File: config.mk
export PLATFORM = ihp-sg13g2
export DESIGN_NAME = prog_loader
export DESIGN_NICKNAME = d
export VERILOG_FILES = /design/src/rtl/prog_loader_pkg.sv /design/src/rtl/prog_loader_word_assembler.sv /design/src/rtl/prog_loader.sv
export SDC_FILE = /design/constraint.sdc
export NUM_CORES = 1
export LEC_CHECK = 0
export ABC_AREA = 1
export BUFFER_PORTS_ARGS = -buffer_cell sg13g2_buf_2
export CORE_ASPECT_RATIO = 0.6
export CORE_UTILIZATION = 30
export DETAILED_ROUTE_END_ITERATION = 8
export GPL_ROUTABILITY_DRIVEN = 1
export MAX_ROUTING_LAYER = Metal4
export PLACE_DENSITY = 0.45
export REMOVE_ABC_BUFFERS = 1
export SKIP_LAST_GASP = 1
export SYNTH_ARGS = -nofsm -noshare
export SYNTH_HDL_FRONTEND = slang
export SYNTH_HIERARCHICAL = 1
export SYNTH_SLANG_ARGS = --single-unit
File: constraint.sdc
create_clock -name clk -period 1.78 [get_ports clk]
set_input_delay 0.356 -clock clk [delete_from_list [all_inputs] [get_ports clk]]
set_output_delay 0.356 -clock clk [all_outputs]
set_load 0.01 [all_outputs]
File: src/rtl/prog_loader_pkg.sv
// ---------------------------------------------------------------------------
// prog_loader_pkg
//   Shared definitions for the program loader: frame start marker default,
//   3-bit FSM state encodings and the bytes-per-word helper.
//   Optional feature macro used by the loader: PROG_LOADER_CHECKSUM_EN.
// ---------------------------------------------------------------------------
package prog_loader_pkg;

    // Default frame start marker.
    localparam logic [7:0] SYNC_DEFAULT = 8'hA5;

    // Loader FSM states, 3-bit encoding.
    typedef enum logic [2:0] {
        ST_IDLE  = 3'd0,
        ST_LEN   = 3'd1,
        ST_DATA  = 3'd2,
        ST_WRITE = 3'd3,
        ST_CHK   = 3'd4,
        ST_FIN   = 3'd5,
        ST_ERR   = 3'd6
    } state_t;

    // Number of bytes that make up one program word.
    function automatic int bytes_per_word(input int word_width);
        return word_width / 8;
    endfunction

endpackage

File: src/rtl/prog_loader_word_assembler.sv
// ---------------------------------------------------------------------------
// word_assembler
//   Byte shift register plus byte index counter. Bytes arrive MSB first; the
//   word output already includes the byte presented on byte_in, so the
//   caller can capture a complete word in the same cycle it accepts the last
//   byte (word_full high).
// Ports
//   clk, rst   : clock, asynchronous active-high reset
//   clear      : return byte index to 0 and clear the shift register
//   shift_en   : byte_in is accepted this cycle
//   byte_in    : incoming byte
//   word       : shift register contents with byte_in shifted in
//   word_full  : byte_in is the last byte of the current word
// ---------------------------------------------------------------------------
module word_assembler
    import prog_loader_pkg::*;
#(
    parameter int WORD_WIDTH = 24
) (
    input  logic                  clk,
    input  logic                  rst,
    input  logic                  clear,
    input  logic                  shift_en,
    input  logic [7:0]            byte_in,
    output logic [WORD_WIDTH-1:0] word,
    output logic                  word_full
);

    localparam int BPW   = bytes_per_word(WORD_WIDTH);
    localparam int IDX_W = (BPW > 1) ? $clog2(BPW) : 1;

    logic [WORD_WIDTH-1:0] shreg;
    logic [IDX_W-1:0]      idx;

    // Upper byte falls off the top; the cast keeps this legal for BPW == 1.
    assign word      = WORD_WIDTH'({shreg, byte_in});
    assign word_full = shift_en && (idx == IDX_W'(BPW - 1));

    always_ff @(posedge clk or posedge rst) begin
        if (rst) begin
            shreg <= '0;
            idx   <= '0;
        end else if (clear) begin
            shreg <= '0;
            idx   <= '0;
        end else if (shift_en) begin
            shreg <= word;
            idx   <= word_full ? '0 : idx + 1'b1;
        end
    end

endmodule

File: src/rtl/prog_loader.sv
// ---------------------------------------------------------------------------
// prog_loader
//   Writer side of the program memory. Frames an incoming byte stream into
//   WORD_WIDTH-bit instruction words and writes them through a single write
//   port, holding the CPU in reset while a program is being loaded.
//   Frame: SYNC_BYTE, LEN (0 = 256 words), LEN*BPW data bytes MSB first,
//   and, when PROG_LOADER_CHECKSUM_EN is defined, a CHK byte equal to the XOR
//   of LEN and all data bytes.
// Handshake: a byte is taken on a rising edge where rx_valid && rx_ready;
//   rx_ready is registered, high in IDLE/LEN/DATA/CHK and low in
//   WRITE/FIN/ERR and while rst is high. rx_data must be stable while
//   rx_valid is high and not yet accepted.
// Ports
//   clk, rst   : clock, asynchronous active-high reset
//   rx_data    : incoming byte          rx_valid : rx_data valid
//   rx_ready   : loader accepts a byte
//   mem_we     : write strobe, one cycle per word
//   mem_addr   : write address          mem_data : write word
//   cpu_hold   : keep CPU in reset
//   load_done  : one-cycle pulse on a successful frame
//   load_err   : sticky frame error, cleared by the next accepted SYNC_BYTE
// Configuration macro: PROG_LOADER_CHECKSUM_EN
// ---------------------------------------------------------------------------
module prog_loader
    import prog_loader_pkg::*;
#(
    parameter int         WORD_WIDTH = 24,
    parameter int         ADDR_BITS  = 8,
    parameter logic [7:0] SYNC_BYTE  = SYNC_DEFAULT
) (
    input  logic                  clk,
    input  logic                  rst,
    input  logic [7:0]            rx_data,
    input  logic                  rx_valid,
    output logic                  rx_ready,
    output logic                  mem_we,
    output logic [ADDR_BITS-1:0]  mem_addr,
    output logic [WORD_WIDTH-1:0] mem_data,
    output logic                  cpu_hold,
    output logic                  load_done,
    output logic                  load_err
);

    state_t                state;
    logic [8:0]            remaining;   // 9 bits so LEN=0 can count 256 words
    logic                  accept;
    logic                  asm_clear;
    logic                  asm_shift;
    logic [WORD_WIDTH-1:0] asm_word;
    logic                  asm_full;
`ifdef PROG_LOADER_CHECKSUM_EN
    logic [7:0]            chk;
`endif

    assign accept    = rx_valid && rx_ready;
    // The assembler only ever stops mid-word on reset, so parking it in IDLE
    // is enough to start every frame at byte index 0.
    assign asm_clear = (state == ST_IDLE);
    assign asm_shift = accept && (state == ST_DATA);

    word_assembler #(
        .WORD_WIDTH (WORD_WIDTH)
    ) u_asm (
        .clk       (clk),
        .rst       (rst),
        .clear     (asm_clear),
        .shift_en  (asm_shift),
        .byte_in   (rx_data),
        .word      (asm_word),
        .word_full (asm_full)
    );

    always_ff @(posedge clk or posedge rst) begin
        if (rst) begin
            state     <= ST_IDLE;
            rx_ready  <= 1'b0;
            mem_we    <= 1'b0;
            mem_addr  <= '0;
            mem_data  <= '0;
            cpu_hold  <= 1'b0;
            load_done <= 1'b0;
            load_err  <= 1'b0;
            remaining <= '0;
`ifdef PROG_LOADER_CHECKSUM_EN
            chk       <= '0;
`endif
        end else begin
            mem_we    <= 1'b0;
            load_done <= 1'b0;
            case (state)
                ST_IDLE: begin
                    rx_ready <= 1'b1;
                    // Anything other than the marker is line noise.
                    if (accept && (rx_data == SYNC_BYTE)) begin
                        state    <= ST_LEN;
                        cpu_hold <= 1'b1;
                        load_err <= 1'b0;
                    end
                end
                ST_LEN: begin
                    if (accept) begin
                        remaining <= (rx_data == 8'd0) ? 9'd256 : {1'b0, rx_data};
                        mem_addr  <= '0;
                        state     <= ST_DATA;
`ifdef PROG_LOADER_CHECKSUM_EN
                        chk       <= rx_data;
`endif
                    end
                end
                ST_DATA: begin
                    if (accept) begin
`ifdef PROG_LOADER_CHECKSUM_EN
                        chk <= chk ^ rx_data;
`endif
                        // Capture the word in the same edge that takes its
                        // last byte so the strobe follows one clock later.
                        if (asm_full) begin
                            mem_we   <= 1'b1;
                            mem_data <= asm_word;
                            rx_ready <= 1'b0;
                            state    <= ST_WRITE;
                        end
                    end
                end
                ST_WRITE: begin
                    mem_addr  <= mem_addr + 1'b1;
                    remaining <= remaining - 9'd1;
                    if (remaining == 9'd1) begin
`ifdef PROG_LOADER_CHECKSUM_EN
                        state    <= ST_CHK;
                        rx_ready <= 1'b1;
`else
                        state     <= ST_FIN;
                        load_done <= 1'b1;
                        cpu_hold  <= 1'b0;
`endif
                    end else begin
                        state    <= ST_DATA;
                        rx_ready <= 1'b1;
                    end
                end
`ifdef PROG_LOADER_CHECKSUM_EN
                ST_CHK: begin
                    if (accept) begin
                        rx_ready <= 1'b0;
                        if (rx_data == chk) begin
                            state     <= ST_FIN;
                            load_done <= 1'b1;
                            cpu_hold  <= 1'b0;
                        end else begin
                            // Program is invalid: keep the CPU held.
                            state    <= ST_ERR;
                            load_err <= 1'b1;
                        end
                    end
                end
                ST_ERR: begin
                    state    <= ST_IDLE;
                    rx_ready <= 1'b1;
                end
`endif
                ST_FIN: begin
                    state    <= ST_IDLE;
                    rx_ready <= 1'b1;
                end
                default: begin
                    state    <= ST_IDLE;
                    rx_ready <= 1'b1;
                end
            endcase
        end
    end

endmodule

==> impl_metrics.py <==
metrics = {
    "min_path": {
        "hold_class": "input pin to flop",
    },
    "critical_path": {
        "cp-end-kind": "flop",
        "crit_fanout": 8,
        "crit_chain": "inv_2 -> nor3_1 -> and3_1 -> nor2b_2 -> nand2_2 -> buf_1 -> mux2_1",
        "critPathSlowestCell": "dfrbpq_1",
        "criticalPathCategory": "flop to flop",
        "critPathLaunchType": "flop",
        "arrival_ps": 1540,
        "crit_required_ps": 1950,
        "cp_slowest_stage_delay_ps": 250,
    },
    "yosys": {
        "synthCells": 325,
        "synth_top_cell_area_share_pct": 57.48,
        "synth_ff_type": "dfrbpq_1",
        "seq_area_frac_synth_pct": 57.48,
        "syn_area_per_cell_um2": 17.31,
        "ys_top_cells_by_area": "dfrbpq_1 57%, nand2_1 11%, mux2_1 7.7%, nor2_1 3.0%, a21oi_1 2.6%",
        "ys_warn_count": 4,
        "netlist_area_um2": 5625,
        "yosysMostFrequentCell": "nand2_1",
        "synth_common_cells": "84 x nand2_1, 66 x dfrbpq_1, 24 x mux2_1",
        "yosysUniqueCellTypes": 28,
        "yosys.area.top_type": "dfrbpq_1",
        "ys_seq_elements": 66,
    },
    "die": {
        "fp-row-count": 27,
        "initial_core_util_pct": 31.28,
        "nWellTaps": 0,
        "die_area_um2": 29870,
        "die_x_um": 211.8,
        "core_area_um2": 17980,
        "io_pins": 48,
        "chipHeight_um": 141.1,
    },
    "pwr": {
        "p_clk_share_pct": 37.6,
        "intPower_uw": 3951,
        "switchingPower_uw": 1151,
        "p_leak_uw": 0.7374,
        "p_sw_share_pct": 22.56,
        "combPwrFrac_pct": 14.6,
        "power_frac_seq_pct": 47.8,
        "vdd_drop_max_mv": 6.294,
        "powerDensity_nw_per_um2": 744.0,
    },
    "clock_tree": {
        "cts_buffer_depth": 2,
        "htree_levels": 4,
        "postCtsHoldBufs": 0,
        "clk_latency_ps": 290,
        "cts_sinks": 66,
        "cts_buffers": 17,
        "clk_pin_slew_ps": 30,
        "ctsResizeCount": 0,
        "cts_tree": "done",
        "cts-root-buf": "buf_8",
        "postCtsSetupBuffers": 0,
    },
    "placed_design": {
        "port_buffers": 46,
        "gp_congestion": 0.6167,
        "dpl.hpwl_um": 8231,
    },
    "cells_and_area": {
        "multi_input_area_um2": 2038,
        "drive_gt1_share_pct": 20.29,
        "fin_nets": 408,
        "post-route-util_pct": 38.15,
        "antennaDiodeCount": 0,
        "seq_area_um2": 3233,
        "fillers": 1133,
        "area.growth.synth_to_final_pct": 21.94,
    },
    "timing": {
        "drv_fanout": 1,
        "max_freq_mhz": 731.7,
        "post-route-min-period_ps": 1367,
        "hold_viol_final": 0,
        "finClkSkew_ps": 2.104,
        "setup_viol": 0,
        "tightest_slew_ps": 434.9,
        "fin_setup_tns_ps": 0,
        "drv_slew": 0,
        "rsz0062_at_grt": "false",
        "slew_headroom_pct": 82.65,
        "post-route-period-util_pct": 76.78,
    },
    "grt": {
        "grt_pass1_vias": 2608,
        "grt-ovfl-total": 0,
        "antenna_found_initial": 0,
        "grt_max_degree": 17,
        "grt.total_usage_pct": 7.036,
        "grt_pass1_wl_um": 16680,
    },
    "drt": {
        "first_pass_iters": 4,
        "vias": 2317,
        "final_antenna_net_count": 0,
        "drt_iter0_drc": 75,
        "wire_per_inst_um": 25.93,
        "via_per_inst": 5.665,
        "wirelength_um": 10600,
        "drcViolationCount": 0,
    },
    "status": {
        "status": "finished, violations left",
        "violations": "max-fanout violations",
    },
    "job": {
        "maxCapViolations": 0,
    },
}
critical path: cells and delay by family, from the launching register on:
| kind | cells | cell delay [ps] |
|---|---|---|
| simple gates | 4 | 510 |
| buf+inv | 2 | 300 |
| flops | 1 | 250 |
| mux | 1 | 180 |
area by class of cell:
cell class              count  area share (%)
clock inverters            14           1.111
multi-input cells         215           29.71
clock buffers              17           10.93
flip-flops and latches     66           47.14
tie cells                   1          0.1058
inverters                  26           2.222
repair buffers             70           8.783
routing by layer:
metal,up-vias,global-route usage [%],wire length (µm),share of wire [%]
Metal5,-,-,0,0
Metal4,0,0,5,0.047
Metal3,6,10.50,6050,57
Metal2,1062,9.484,4548,43
Metal1,1249,-,-,-
flip-flops by register name, indices dropped and copies added, names as in the netlist:
signal       flops
mem_data        24
u_asm/shreg     16
remaining        9
mem_addr         8
state            3
u_asm/idx        2
cpu_hold         1
load_done        1
mem_we           1
rx_ready         1
cell usage in the layout, fill, tap and decap left out, types with 3 or more instances in the layout:
cell type	Yosys	final
a21oi_1	16	16
buf_1	10	21
buf_16	0	16
buf_2	3	48
dfrbpq_1	66	66
inv_1	22	36
inv_2	3	3
mux2_1	24	24
nand2_1	84	84
nand2_2	3	3
nand2b_1	10	10
nand3_1	14	14
nor2_1	23	23
nor2_2	7	7
nor3_1	4	4
o21ai_1	15	15
metrics by stage:
stage	power, µW	setup slack [ps]	instance area [µm²]	hold slack, ps	std cells
global route	5335	277.4	6858	270.2	409
floorplan	2906	175.8	5431	269.0	308
detailed placement	3206	226.1	6033	286.3	378
CTS	5150	400.5	6858	255.3	409
global placement	3205	269.5	6033	277.5	378
finish	5103	413.3	6858	267.6	409
final timing paths:
| check | cells after the start | end | slack (ps) | start |
|---|---|---|---|---|
| worst max-delay path | 7 | mem_data[6] | 410 | state[1] |
| worst min-delay path | 3 | u_asm/shreg[1] | 270 | rx_data[1] |
| worst max register to register | 7 | mem_data[6] | 410 | state[1] |
| worst min register to register | 2 | cpu_hold | 290 | cpu_hold |
| max in group asynchronous | 4 | load_done | 930 | rst |
| min in group asynchronous | 2 | u_asm/shreg[10] | 450 | rst |
cells by family (layout without fill, tap and decap cells):
kind of cell    after synthesis  after routing  share of synthesized area (%)
other cells                   1              1                         0.1290
flops                        66             66                          57.48
simple gates                157            157                          22.84
buf+inv                      43            127                          6.161
compound gates               34             34                          5.645
mux                          24             24                          7.742
power groups by stage:
stage | logic, µW | clock network, µW | registers, µW
3_5_place_dp | 746 | 0 | 2460
6_report | 744 | 1920 | 2440
4_1_cts | 750 | 1960 | 2440
5_1_grt | 845 | 2020 | 2470
2_1_floorplan | 467 | 0 | 2440
3_3_place_gp | 750 | 0 | 2460
(Power assumes the default switching activity.)
